## config.mk

```make
export PLATFORM = ihp-sg13g2
export DESIGN_NAME = sc_level_timer
export DESIGN_NICKNAME = d
export VERILOG_FILES = /design/src/rtl/sc_level_timer.sv
export SDC_FILE = /design/constraint.sdc
export NUM_CORES = 1
export LEC_CHECK = 0
export ABC_AREA = 1
export ABC_CLOCK_PERIOD_IN_PS = 3550
export BUFFER_PORTS_ARGS = -buffer_cell sg13g2_buf_2
export CAP_MARGIN = 20
export CORE_ASPECT_RATIO = 0.9
export CORE_MARGIN = 24
export CORE_UTILIZATION = 34
export CTS_BUF_LIST = sg13g2_buf_2 sg13g2_buf_4 sg13g2_buf_8
export DETAILED_ROUTE_END_ITERATION = 10
export PLACE_DENSITY = 0.49
export SYNTH_ARGS = -nofsm -noshare
export SYNTH_HDL_FRONTEND = slang
export SYNTH_SLANG_ARGS = --single-unit
```

## constraint.sdc

```tcl
create_clock -name SC_LEVEL_TIMER_CLOCK_50 -period 3.55 [get_ports SC_LEVEL_TIMER_CLOCK_50]
set_input_delay 0.355 -clock SC_LEVEL_TIMER_CLOCK_50 [delete_from_list [all_inputs] [get_ports SC_LEVEL_TIMER_CLOCK_50]]
set_output_delay 0.355 -clock SC_LEVEL_TIMER_CLOCK_50 [all_outputs]
set_load 0.03 [all_outputs]
```

## src/rtl/sc_level_timer.sv

```systemverilog
// Level timer: prescaled one-cycle LOAD ticks, a level counter and a speed band derived from it.
// Pause support is compiled in only when SC_LEVEL_TIMER_PAUSE_EN is defined.
module sc_level_timer #(
   parameter int unsigned PERIOD_0        = 32'd17500000,
   parameter int unsigned PERIOD_1        = 32'd15000000,
   parameter int unsigned PERIOD_2        = 32'd12500000,
   parameter int unsigned LOADS_PER_LEVEL = 32'd32,
   parameter int unsigned LEVEL_MAX       = 32'd59
) (
   input  logic       SC_LEVEL_TIMER_CLOCK_50,
   input  logic       SC_LEVEL_TIMER_RESET_InHigh,
   input  logic       SC_LEVEL_TIMER_START_InLow,
   input  logic       SC_LEVEL_TIMER_PAUSE_InHigh,
   output logic       SC_LEVEL_TIMER_LOAD_OutHigh,
   output logic [7:0] SC_LEVEL_TIMER_LEVEL_Out,
   output logic [1:0] SC_LEVEL_TIMER_BAND_Out,
   output logic       SC_LEVEL_TIMER_DONE_OutHigh
);

   localparam int unsigned PrescW = 25;
   localparam int unsigned CntW   = (LOADS_PER_LEVEL > 1) ? $clog2(LOADS_PER_LEVEL) : 1;

   localparam logic [PrescW-1:0] Reload0   = PrescW'(PERIOD_0 - 1);
   localparam logic [PrescW-1:0] Reload1   = PrescW'(PERIOD_1 - 1);
   localparam logic [PrescW-1:0] Reload2   = PrescW'(PERIOD_2 - 1);
   localparam logic [CntW-1:0]   CntLast   = CntW'(LOADS_PER_LEVEL - 1);
   localparam logic [7:0]        LevelLast = 8'(LEVEL_MAX);

   typedef enum logic [1:0] {
      StIdle,
      StRun,
      StPause,
      StDone
   } state_e;

   state_e              state_q, state_d;
   logic [PrescW-1:0]   presc_q, presc_d;
   logic [CntW-1:0]     cnt_q, cnt_d;
   logic [7:0]          level_q, level_d;
   logic                load_fire;

`ifdef SC_LEVEL_TIMER_PAUSE_EN
   logic pause_req;
   assign pause_req = SC_LEVEL_TIMER_PAUSE_InHigh;
`else
   logic unused_pause;
   assign unused_pause = SC_LEVEL_TIMER_PAUSE_InHigh;
`endif

   function automatic logic [1:0] band_of(input logic [7:0] lvl);
      if (lvl <= 8'd10) begin
         return 2'd0;
      end else if (lvl <= 8'd32) begin
         return 2'd1;
      end
      return 2'd2;
   endfunction

   function automatic logic [PrescW-1:0] reload_of(input logic [1:0] band);
      case (band)
         2'd0:    return Reload0;
         2'd1:    return Reload1;
         default: return Reload2;
      endcase
   endfunction

   always_comb begin
      state_d   = state_q;
      presc_d   = presc_q;
      cnt_d     = cnt_q;
      level_d   = level_q;
      load_fire = 1'b0;
      case (state_q)
         StIdle, StDone: begin
            if (!SC_LEVEL_TIMER_START_InLow) begin
               state_d = StRun;
               presc_d = Reload0;
               cnt_d   = '0;
               level_d = '0;
            end
         end
         StRun: begin
`ifdef SC_LEVEL_TIMER_PAUSE_EN
            if (pause_req) begin
               // Freeze everything, including a prescaler already at zero.
               state_d = StPause;
            end else
`endif
            if (presc_q != '0) begin
               presc_d = presc_q - 1'b1;
            end else begin
               load_fire = 1'b1;
               if (cnt_q == CntLast) begin
                  cnt_d = '0;
                  if (level_q >= LevelLast) begin
                     state_d = StDone;
                  end else begin
                     level_d = level_q + 8'd1;
                  end
               end else begin
                  cnt_d = cnt_q + 1'b1;
               end
               // Reload uses the band of the level that follows this LOAD.
               presc_d = reload_of(band_of(level_d));
            end
         end
`ifdef SC_LEVEL_TIMER_PAUSE_EN
         StPause: begin
            if (!pause_req) begin
               state_d = StRun;
            end
         end
`endif
         default: begin
            state_d = StIdle;
         end
      endcase
   end

   always_ff @(posedge SC_LEVEL_TIMER_CLOCK_50) begin
      if (SC_LEVEL_TIMER_RESET_InHigh) begin
         state_q <= StIdle;
         presc_q <= '0;
         cnt_q   <= '0;
         level_q <= '0;
      end else begin
         state_q <= state_d;
         presc_q <= presc_d;
         cnt_q   <= cnt_d;
         level_q <= level_d;
      end
   end

   assign SC_LEVEL_TIMER_LOAD_OutHigh = load_fire & ~SC_LEVEL_TIMER_RESET_InHigh;
   assign SC_LEVEL_TIMER_LEVEL_Out    = level_q;
   assign SC_LEVEL_TIMER_BAND_Out     = band_of(level_q);
   assign SC_LEVEL_TIMER_DONE_OutHigh = (state_q == StDone);

endmodule

```

# After elaboration in Yosys (flattened, before gate mapping)
# Cells that the tools add are included.
[word_totals] regBits=40 input_bits=4 elab_cells=66
[classes] addsub=3 order_cmp=5 eq_ne=8 muxes=36 n_bitwise=2 n_reduce_logical=8
[op_table] op="$pmux 25 s2" count=2
[op_table] op="$mux 25" count=2
[op_table] op="$mux 8" count=6
[op_table] op="$reduce_bool 25->1" count=1
[op_table] op="$sub 25x1->25 const B" count=1
[op_table] op="$mux 2" count=12
[op_table] op="$le 8x4->1 const B" count=2
[op_table] op="$le 8x6->1 const B" count=2
[op_table] op="$pmux 8 s2" count=1
[op_table] op="$mux 5" count=3
[op_table] op="$pmux 5 s2" count=1
[op_table] op="$add 8x1->8 const B" count=1
[op_table] op="$ge 8x6->1 const B" count=1
[op_table] op="$mux 1" count=8
[op_table] op="$ne 2x2->1 const B" count=4
[op_table] op="$add 5x1->5 const B" count=1
[op_table] op="$eq 5x5->1 const B" count=1
[op_table] op="$eq 2x1->1 const B" count=2
[op_table] op="$logic_not 2->1" count=2
[op_table] op="$pmux 2 s2" count=1
[op_table] op="$reduce_and 4->1" count=1
[op_table] op="$reduce_and 3->1" count=1
[op_table] op="$eq 2x2->1 const B" count=1
[op_table] op="$reduce_and 2->1" count=1
[op_table] op="4 further kinds" count=4

# Logic depth before layout (Yosys ltp)
# Gate-level depths: netlist (run 1).
[logic_depth] depth_word=17 mapped_depth=16 depth_no_buf=16

# Worst setup path after synthesis (run 1)
# Ideal clock, no wire load.
[synth_path] path_kind="register to output" from="register presc_q[1]" to="output port SC_LEVEL_TIMER_LOAD_OutHigh" t_arrival_ps=1697 required_time_ps=3195 slack_ps=1498 path_stages_with_launch=12 n_path_buf=0 cell_sequence="dfrbpq_1 nor2_2 nand3_1 nor3_2 nand3_1 nor3_2 nand3_1 nor3_2 inv_2 nor2_2 nand2_2 inv_1"
[synth_via] elab_chain_cells=4
[synth_lines] item="start: declaration" line="37" rtl="logic [PrescW-1:0] presc_q, presc_d;"
[synth_lines] item="start signal: assignment" line="128" rtl="presc_q <= presc_d;"
[synth_lines] item="$reduce_bool 25->1" line="89" rtl="if (presc_q != '0) begin"
[synth_lines] item="$mux 1" line="89"
[synth_lines] item="$mux 1" line="73" rtl="case (state_q)"
[synth_lines] item="$and 1x1->1" line="134" rtl="assign SC_LEVEL_TIMER_LOAD_OutHigh = load_fire & ~SC_LEVEL_TIMER_RESET_InHigh;"
[synth_lines] item="end: declaration" line="14" rtl="output logic SC_LEVEL_TIMER_LOAD_OutHigh,"
# No other way between the ends.

# Final worst setup path (run 1)
# Ends and elaborated chain as after synthesis.

==> results of run 1 <==
[stage by stage]
step	hold WS [ns]	setup WS (ns)	util
finish	0.290	0.686	0.403
global route	0.325	0.377	0.403
CTS	0.296	0.675	0.403
detailed placement	0.283	0.931	0.392
global placement	0.276	0.978	0.392
floorplan	0.266	1.50	-
[flip-flops by register name, summed over array words and instances, names as in the netlist]
register                  count
SC_LEVEL_TIMER_LEVEL_Out      8
presc_q                      25
cnt_q                         5
state_q                       2
[kinds of logic (layout without fill, tap and decap cells)]
kind of cell	after synthesis	count (layout)	synth area share
and+or+nand+nor	144	144	0.272
AOI/OAI and AO/OA	77	77	0.166
buffers and inverters	54	80	0.0783
DFF	40	40	0.452
xor gates and xnor gates	9	9	0.0302
other	1	40	0.00168
[placed cells by master (no fill, tap or decap), types with 3 or more instances in the layout]
master and instances:
buf_2 14, xnor2_1 7, buf_1 12, nor2_1 51, a21oi_1 36, o21ai_1 35
a22oi_1 3, inv_1 42, buf_4 9, nand2_1 45, nand2b_1 5, nand3_1 18
nor3_1 9, nor2_2 5, tiehi 40, nor3_2 3, nand4_1 4, dfrbpq_1 40
inv_2 3
[final cells by class]
class                           count  area share
Multi-Input combinational cell    230       0.416
Clock buffer                        9      0.0268
Inverter                           45      0.0514
Sequential cell                    40       0.402
Tie cell                           40      0.0596
Timing Repair Buffer               26      0.0439
[routing by layer]
| layer | wire, um | global-route usage | vias up |
|---|---|---|---|
| Metal4 | 84 | 0 | 0 |
| Metal1 | - | - | 1183 |
| Metal5 | 0 | 0 | - |
| Metal2 | 4040 | 0.100 | 963 |
| Metal3 | 3890 | 0.0776 | 14 |
[worst max-delay path, cell delays in order (launching register included)]
cell and delay (ns):
dfrbpq_1 0.22, nor2_2 0.08, nand3_1 0.17, nor3_2 0.19
nand3_1 0.31, nor3_2 0.16, nand3_1 0.25, nor3_2 0.29
inv_2 0.13, nor2_2 0.16, nand2_2 0.14, inv_1 0.05
buf_2 0.12
[path summary, 6_finish.rpt]
check	startpoint	end	slack, ns	cells after the start
max	presc_q[1]	SC_LEVEL_TIMER_LOAD_OutHigh	0.69	12
min reg2reg	SC_LEVEL_TIMER_LEVEL_Out[7]	SC_LEVEL_TIMER_LEVEL_Out[7]	0.29	2
min	SC_LEVEL_TIMER_LEVEL_Out[7]	SC_LEVEL_TIMER_LEVEL_Out[7]	0.29	2
max reg2reg	presc_q[1]	presc_q[23]	1.00	13
[power by group]
group | internal, uW | switching (uW)
registers | 634 | 11.6
logic | 25.3 | 52.4
clock network | 93.1 | 107
==> results.md, run 1 <==
* Outcome: completed
* Final hold violation count at 0
* Post-CTS Resized at 0
* Final setup violation count at 0
* Routability congestion estimate at 0.464
* Vias in the first global route at 2,204
* Yosys cell types at 26
* Post-Synthesis Cell Area at 0.00433 mm^2
* Chip width at 167 um
* DP Cell Count at 381
* I/O Pins at 16
* Total global-route track usage at 0.0439
* Max Cap Viol at 0
* FMAX at 349 MHz
* Synth top area share at 0.452
* Setup Buffers After CTS at 0
* Ys flop type: dfrbpq_1
* Min Tclk post-route at 2.86 ns
* Residual DRC at 0
* Footprint of the multi-input gates at 0.00203 mm^2
* Post-Route Skew at 0.00582 ns
* Ys Warns at 1
* Final nets at 396
* Final-report max-slew violation count at 0
* CP max FO at 7
* CTS root buf: buf_4
* Worst-Skew Late Latency at 0.23 ns
* Worst slew pin tran at 0.328 ns
* CP Launch Type: register
* CTS tree: built
* Seq/Total Area, Yosys at 0.452
* Num CTS Buffers at 9
* Register bit total from synthesis at 40
* IO Port Bufs at 14
* Worst VDD drop at 0.00206 V
* Crit path DAT at 2.51 ns
* H-tree levels at 3
* Power per Cell Area at 189 mW/mm^2
* RSZ-0062 raised after global routing: no
* Final std cell area, no fill at 0.00487 mm^2
* Via count at 2,160
* FF+latch area at 0.00196 mm^2
* Clk slew on worst S/H paths at 0.04 ns
* Post-synth top area cell: dfrbpq_1
* Final cycle utilization of the critical path at 0.807
* Largest net degree at the start of global routing at 9
* Max-fanout violation count at 0
* Synth area leaders: dfrbpq_1 (45%), nor2_1 (8.5%), a21oi_1 (7.5%)
* Crit path capture type: primary output
* Overflow after GRT at 0
* Setup CP Type: reg2out
* Number of detailed-route iterations in the first pass at 4
* N_diodes at 0
* Leak at 0.456 uW
* Power Total at 923 uW
* Global-route wire length before repair at 13,000 um
* Initial Utilization at 0.358
* DRT antenna net count at 0
* Setup TNS at 0 ns
* Antenna violations before repair at 0
* Most frequent cell after synthesis: nor2_1
* Core outline area at 0.0121 mm^2
* DIE HEIGHT at 155 um
* Post-route insts no fill at 390
* Fill count at 820
* Vias per inst at 5.54
* Mapped Cells at 325
* DR WL/cell at 20.5 um
* Die ar. at 0.0259 mm^2
* CTS sink count at 40
* Total wire length at 8010 um
* Area Overhead vs Synth at 12.4%
* Hold buffers post-CTS at 0
* Crit path required time at 3.19 ns
* Slew headroom at 0.869
* Core Rows at 27
* HPWL Detailed at 6130 um
* Hold crit path type: reg2reg
* Synth cell count leaders: nor2_1 (51), nand2_1 (45), inv_1 (42), dfrbpq_1 (40), a21oi_1 (36)
* Area after DPL at 0.00474 mm^2
* Avg Cell Area, Syn at 13.3 um^2
* Detailed Route Iter0 Violations at 102
* Clk buf depth at 2
* # Taps at 0
* Ratio of cells with drive above 1 in the final layout at 0.0897
Power figures use the tool's default switching activity.
==> run 2: changes to the inputs <==
--- a/config.mk
+++ b/config.mk
@@ -6,7 +6,7 @@
 export NUM_CORES = 1
 export LEC_CHECK = 0
 export ABC_AREA = 1
-export ABC_CLOCK_PERIOD_IN_PS = 3550
+export ABC_CLOCK_PERIOD_IN_PS = 2700
 export BUFFER_PORTS_ARGS = -buffer_cell sg13g2_buf_2
 export CAP_MARGIN = 20
 export CORE_ASPECT_RATIO = 0.9
==> constraint.sdc (replaced) <==
create_clock -name SC_LEVEL_TIMER_CLOCK_50 -period 2.7 [get_ports SC_LEVEL_TIMER_CLOCK_50]
set_input_delay 0.27 -clock SC_LEVEL_TIMER_CLOCK_50 [delete_from_list [all_inputs] [get_ports SC_LEVEL_TIMER_CLOCK_50]]
set_output_delay 0.27 -clock SC_LEVEL_TIMER_CLOCK_50 [all_outputs]
set_load 0.03 [all_outputs]
==> run 2 against run 1 <==
- die area unchanged
- sequential power is 31% higher
- via count is 1.2% lower
- flip-flop and latch count unchanged
- cell count increased by 1.0%
- sequential share of layout area fell by 0.25 points
- global-route usage down 0.064 points
- combinational power increased by 31%
- clock power is 28% higher
- count of clock-buffer cells in the layout unchanged
- utilization is 0.25 points higher
- first-iteration DRC count is 22% lower
- critical endpoint unchanged
- largest cell class unchanged
==> results.md, run 2 (synthesized netlist as in run 1, its figures left out) <==
* DR WL Metal4 at 87 um (+3.6%)
* Hold depth at 2 (unchanged)
* I/O Pins at 16 (unchanged)
* Hold crit path type: in2reg
* CP Cell Sequence: nor2_2 > nand3_1 > nor3_2 > nand3_1 > nor3_2 > nand3_1 > nor3_2 > inv_2 > nor2_2 > nand2_2 > inv_1 > buf_2
* Vias in the first global route at 2,158 (-2.1%)
* Core Rows at 27 (unchanged)
* # Taps at 0 (unchanged)
* CTS root buf: buf_4
* Routability congestion estimate at 0.463 (about the same)
* Residual DRC at 0 (unchanged)
* Reg2Reg Setup Slack at 0.55 ns (-0.45 ns)
* Max Cap Viol at 0 (unchanged)
* Crit path DAT at 2.07 ns (-0.44 ns)
* CP Launch Type: register
* Setup Buffers After CTS at 0 (unchanged)
* RR Startpoint: cnt_q[0]
* Sum of routed wire segments on Metal2 at 4030 um (-0.17%)
* Worst slew pin tran at 0.252 ns (-0.0765 ns)
* Final cycle utilization of the critical path at 0.867
* Worst VDD drop at 0.00440 V (+110%)
* Hold EP: presc_q[21]
* FF-to-FF End: presc_q[22]
* Global-route wire length before repair at 12,700 um (-2.7%)
* Antenna violations before repair at 0 (unchanged)
* Number of detailed-route iterations in the first pass at 4 (unchanged)
* Crit path capture type: primary output
* DIE HEIGHT at 155 um (unchanged)
* Metal3 Wirelength at 3750 um (-3.6%)
* Outcome: completed
* Post-Route Skew at 0.00600 ns (+0.000175 ns)
* Final setup violation count at 0 (unchanged)
* RSZ-0062 raised after global routing: no
* Max-fanout violation count at 0 (unchanged)
* CP max FO at 6 (-1)
* Detailed Route Iter0 Violations at 80 (-22%)
* Power per Cell Area at 246 mW/mm^2 (+30%)
* Area after DPL at 0.00477 mm^2 (+0.65%)
* Clk buf depth at 2 (unchanged)
* H-tree levels at 3 (unchanged)
* Crit path required time at 2.43 ns (-0.76 ns)
* Chip width at 167 um (unchanged)
* Path depth of the worst reg2reg path at 13 (unchanged)
* Dpl ws at 0.543 ns (-0.388 ns)
* Via count at 2,135 (-1.2%)
* Largest Register: presc_q
* Hold_sp: SC_LEVEL_TIMER_RESET_InHigh
* Max reg flops at 25 (unchanged)
* Area Overhead vs Synth at 13.1%
* Vias per inst at 5.42 (-2.2%)
* IO Port Bufs at 14 (unchanged)
* Hold WS at 0.243 ns (-0.0469 ns)
* Final-report max-slew violation count at 0 (unchanged)
* Total global-route track usage at 0.0432 (-0.000644)
* Core outline area at 0.0121 mm^2 (unchanged)
* Ratio of cells with drive above 1 in the final layout at 0.0914 (+0.00163)
* Largest net degree at the start of global routing at 9 (unchanged)
* FMAX at 427 MHz
* Total wire length at 7870 um (-1.8%)
* DRT antenna net count at 0 (unchanged)
* Setup CP Type: reg2out
* Post-CTS Resized at 0 (unchanged)
* CTS sink count at 40 (unchanged)
* Clk slew on worst S/H paths at 0.04 ns (about the same)
* Leak at 0.458 uW (+0.55%)
* Min Tclk post-route at 2.34 ns
* Final std cell area, no fill at 0.00490 mm^2 (+0.63%)
* N_diodes at 0 (unchanged)
* Num CTS Buffers at 9 (unchanged)
* Final nets at 400 (+1.0%)
* CTS tree: built
* Initial Utilization at 0.358 (unchanged)
* Final hold violation count at 0 (unchanged)
* Slew headroom at 0.900 (+0.0305)
* Setup TNS at 0 ns (unchanged)
* Highest-count cells in the layout ignoring fill and taps: nor2_1 (51), nand2_1 (45), inv_1 (42)
* Die ar. at 0.0259 mm^2 (unchanged)
* Final WS setup at 0.359 ns (-0.327 ns)
* Slowest-stage cell, CP: nor3_2
* Overflow after GRT at 0 (unchanged)
* DR WL/cell at 20.0 um (-2.8%)
* Commonest non-fill, non-tap cell in the layout: nor2_1
* Worst-Skew Late Latency at 0.23 ns (about the same)
* HPWL Detailed at 6070 um (-1.1%)
* Hold buffers post-CTS at 0 (unchanged)
* Critical Path Max Stage Delay at 0.23 ns (-0.08 ns)
[run 2: worst max path at each step]
stage,to,startpoint,cells past startpoint
4_1_cts,SC_LEVEL_TIMER_LOAD_OutHigh,presc_q[1],12
3_3_place_gp,presc_q[22],presc_q[1],13
6_report,SC_LEVEL_TIMER_LOAD_OutHigh,presc_q[1],12
3_5_place_dp,presc_q[22],presc_q[1],13
2_1_floorplan,SC_LEVEL_TIMER_LOAD_OutHigh,presc_q[1],11
5_1_grt,SC_LEVEL_TIMER_LOAD_OutHigh,presc_q[1],12
[run 2: metal layers]
layer,global-route usage,share of wire,up-vias
Metal3,0.0767,0.48,20
Metal2,0.0985,0.51,916
Metal1,-,-,1199
Metal5,0,0,-
Metal4,0,0.011,0
[run 2: area by class of cell]
class / instances / area [um^2]
timing repair buffer: 30 / 245
tie: 40 / 290
sequential: 40 / 1960
fill: 805 / 7200
clock buffer: 9 / 131
multi-input combinational: 230 / 2030
inverter: 45 / 250
[run 2: power by group]
part	switching, uW	total, uW	internal, uW
logic	68.5	102	33.8
registers	15.0	848	833
clock network	133	255	122
[run 2: through the flow]
| stage | total power, uW | instances | util |
|---|---|---|---|
| floorplan | 936 | 364 | - |
| global placement | 960 | 385 | 0.394 |
| detailed placement | 961 | 385 | 0.394 |
| CTS | 1220 | 394 | 0.405 |
| global route | 1260 | 394 | 0.405 |
| finish | 1210 | 394 | 0.405 |
[run 2: critical path: cells and delay by family (launching register included)]
family,cells,cell delay [ns]
buffers and inverters,3,0.30
AND/OR/NAND/NOR,9,1.32
flip-flops,1,0.22
==> run 3: changes to the inputs <==
--- a/config.mk
+++ b/config.mk
@@ -11,10 +11,10 @@
 export CAP_MARGIN = 20
 export CORE_ASPECT_RATIO = 0.9
 export CORE_MARGIN = 24
-export CORE_UTILIZATION = 34
+export CORE_UTILIZATION = 45
 export CTS_BUF_LIST = sg13g2_buf_2 sg13g2_buf_4 sg13g2_buf_8
 export DETAILED_ROUTE_END_ITERATION = 10
-export PLACE_DENSITY = 0.49
+export PLACE_DENSITY = 0.62
 export SYNTH_ARGS = -nofsm -noshare
 export SYNTH_HDL_FRONTEND = slang
 export SYNTH_SLANG_ARGS = --single-unit
==> run 3 against run 2 <==
- sequential power about the same
- global-route usage up 0.69 points
- combinational power about the same
- clock skew rose by 0.0056 ns
- critical path type unchanged
- largest cell class unchanged
- largest power group unchanged
==> results.md, run 3 (synthesized netlist as in run 1, its figures left out) <==
* Switching Fraction at 0.182 (+0.00230)
* Ratio of cells with drive above 1 in the final layout at 0.0918 (+0.000466)
* DIE HEIGHT at 141 um (-9.0%)
* Leak at 0.268 uW (-41%)
* Final hold violation count at 0 (unchanged)
* Setup TNS at 0 ns (unchanged)
* Metal3 Wirelength at 3580 um (-4.5%)
* Final Util at 0.545 (+0.140)
* Post-CTS Resized at 0 (unchanged)
* Chip width at 151 um (-9.3%)
* Footprint of the multi-input gates at 0.00203 mm^2 (unchanged)
* H-tree levels at 3 (unchanged)
* Total global-route track usage at 0.0501 (+0.00686)
* Slowest-stage cell, CP: dfrbpq_1
* Clk slew on worst S/H paths at 0.04 ns (about the same)
* Clk buf depth at 2 (unchanged)
* Slew headroom at 0.872 (-0.0281)
* # Taps at 0 (unchanged)
* Detailed Route Iter0 Violations at 121 (+51%)
* Antenna violations before repair at 0 (unchanged)
* Hold crit path type: in2reg
* N_diodes at 0 (unchanged)
* Post-route insts no fill at 392 (-0.51%)
* I/O Pins at 16 (unchanged)
* Highest-count cells in the layout ignoring fill and taps: nor2_1 (51), nand2_1 (45), inv_1 (42)
* Path depth of the worst reg2reg path at 13 (unchanged)
* Largest Register: presc_q
* Number of detailed-route iterations in the first pass at 4 (unchanged)
* Global-route wire length before repair at 12,200 um (-3.5%)
* CTS tree: built
* Hold EP: presc_q[0]
* Area after DPL at 0.00476 mm^2 (-0.30%)
* Via count at 2,148 (+0.61%)
* Final nets at 398 (-0.50%)
* Final setup violation count at 0 (unchanged)
* Total wire length at 7580 um (-3.7%)
* RSZ-0062 raised after global routing: no
* Critical Path Max Stage Delay at 0.22 ns (about the same)
* Commonest non-fill, non-tap cell in the layout: nor2_1
* Largest net degree at the start of global routing at 9 (unchanged)
* Outcome: completed
* Net Switching at 220 uW (+1.5%)
* Int Pwr at 989 uW (about the same)
* FF-to-FF End: cnt_q[1]
* CTS root buf: buf_4
* Core outline area at 0.00897 mm^2 (-26%)
* Num CTS Buffers at 9 (unchanged)
* Initial Utilization at 0.483 (+0.125)
* Crit path capture type: primary output
* IO Port Bufs at 14 (unchanged)
* DRT antenna net count at 0 (unchanged)
* DR WL Metal4 at 120 um (+38%)
* DP Cell Count at 383 (-0.52%)
* Hold depth at 2 (unchanged)
* FF+latch area at 0.00196 mm^2 (unchanged)
* Min Tclk post-route at 2.41 ns (+0.0675 ns)
* CP max FO at 5 (-1)
* Overflow after GRT at 0 (unchanged)
* Reg2Reg Setup Slack at 0.51 ns (-0.04 ns)
* RR Startpoint: presc_q[1]
* Comb pwr share at 0.085 (about the same)
* Core Rows at 23 (-15%)
* HPWL Detailed at 5870 um (-3.2%)
* Worst-Skew Late Latency at 0.24 ns (about the same)
* Area Overhead vs Synth at 12.8%
* Clk pwr share at 0.213 (about the same)
* Vias in the first global route at 2,088 (-3.2%)
* Worst slew pin tran at 0.322 ns (+0.0704 ns)
* Vias per inst at 5.48 (+1.1%)
* Crit path DAT at 2.14 ns (+0.07 ns)
* Max-fanout violation count at 0 (unchanged)
* Setup CP Type: reg2out
* Max reg flops at 25 (unchanged)
* FMAX at 415 MHz (-2.8%)
* Post-Route Skew at 0.0116 ns (+0.00556 ns)
* CP Cell Sequence: nor2_2 > nand3_1 > nor3_2 > nand3_1 > nor3_2 > nand3_1 > nor3_2 > inv_2 > nor2_2 > nand2_2 > inv_1 > buf_2
* Worst VDD drop at 0.00327 V (-26%)
* Residual DRC at 0 (unchanged)
* Hold buffers post-CTS at 0 (unchanged)
* Routability congestion estimate at 0.473 (+2.2%)
* CP Launch Type: register
* Final std cell area, no fill at 0.00489 mm^2 (-0.30%)
* Final cycle utilization of the critical path at 0.892 (+0.0250)
* CTS sink count at 40 (unchanged)
* Hold_sp: SC_LEVEL_TIMER_RESET_InHigh
* Sum of routed wire segments on Metal2 at 3880 um (-3.8%)
* Crit path required time at 2.43 ns (about the same)
* DR WL/cell at 19.3 um (-3.2%)
* Reg power frac at 0.702 (about the same)
* Power per Cell Area at 247 mW/mm^2 (+0.52%)
* Setup Buffers After CTS at 0 (unchanged)
* Final-report max-slew violation count at 0 (unchanged)
* Max Cap Viol at 0 (unchanged)
* Fill count at 529 (-34%)
* Die ar. at 0.0214 mm^2 (-18%)
-- run 3: per-stage QoR --
step | setup WS, ns | hold slack, ns | total power, uW
6_report | 0.291 | 0.215 | 1210
3_5_place_dp | 0.517 | 0.284 | 960
2_1_floorplan | 0.733 | 0.266 | 936
4_1_cts | 0.324 | 0.206 | 1220
5_1_grt | 0.106 | 0.202 | 1260
3_3_place_gp | 0.545 | 0.278 | 957
-- run 3: how the worst max path moves through the flow --
stage               start                          end  slack [ns]  cells past startpoint
3_5_place_dp     cnt_q[0]                  presc_q[22]        0.52                     13
5_1_grt        presc_q[1]  SC_LEVEL_TIMER_LOAD_OutHigh        0.11                     12
4_1_cts        presc_q[1]  SC_LEVEL_TIMER_LOAD_OutHigh        0.32                     12
6_report       presc_q[1]  SC_LEVEL_TIMER_LOAD_OutHigh        0.29                     12
2_1_floorplan  presc_q[1]  SC_LEVEL_TIMER_LOAD_OutHigh        0.73                     11
3_3_place_gp     cnt_q[0]                  presc_q[22]        0.54                     13
-- run 3: final cells by class --
type	count	share of cell area
tie cells	40	0.0594
flip-flops and latches	40	0.401
clock buffers	9	0.0267
multi-input cells	230	0.415
inverters	45	0.0512
repair buffers	28	0.0471
-- run 3: critical path, delay by kind of cell (launching register included) --
family / cells / cell delay, ns
buffers and inverters: 3 / 0.27
flip-flops: 1 / 0.22
AND/OR/NAND/NOR: 9 / 1.42
-- run 3: power by group through the flow --
stage	Combinational [uW]	Sequential, uW	Clock (uW)
after floorplan	81.7	854	0
after global placement	99.5	858	0
after detailed placement	101	858	0
after CTS	102	849	268
after global routing	117	850	292
final	103	849	257
-- run 3: routing by layer --
layer,global-route usage,part of all wire,vias up
Metal5,0,0,-
Metal4,0,0.016,0
Metal3,0.0857,0.47,30
Metal2,0.118,0.51,931
Metal1,-,-,1187
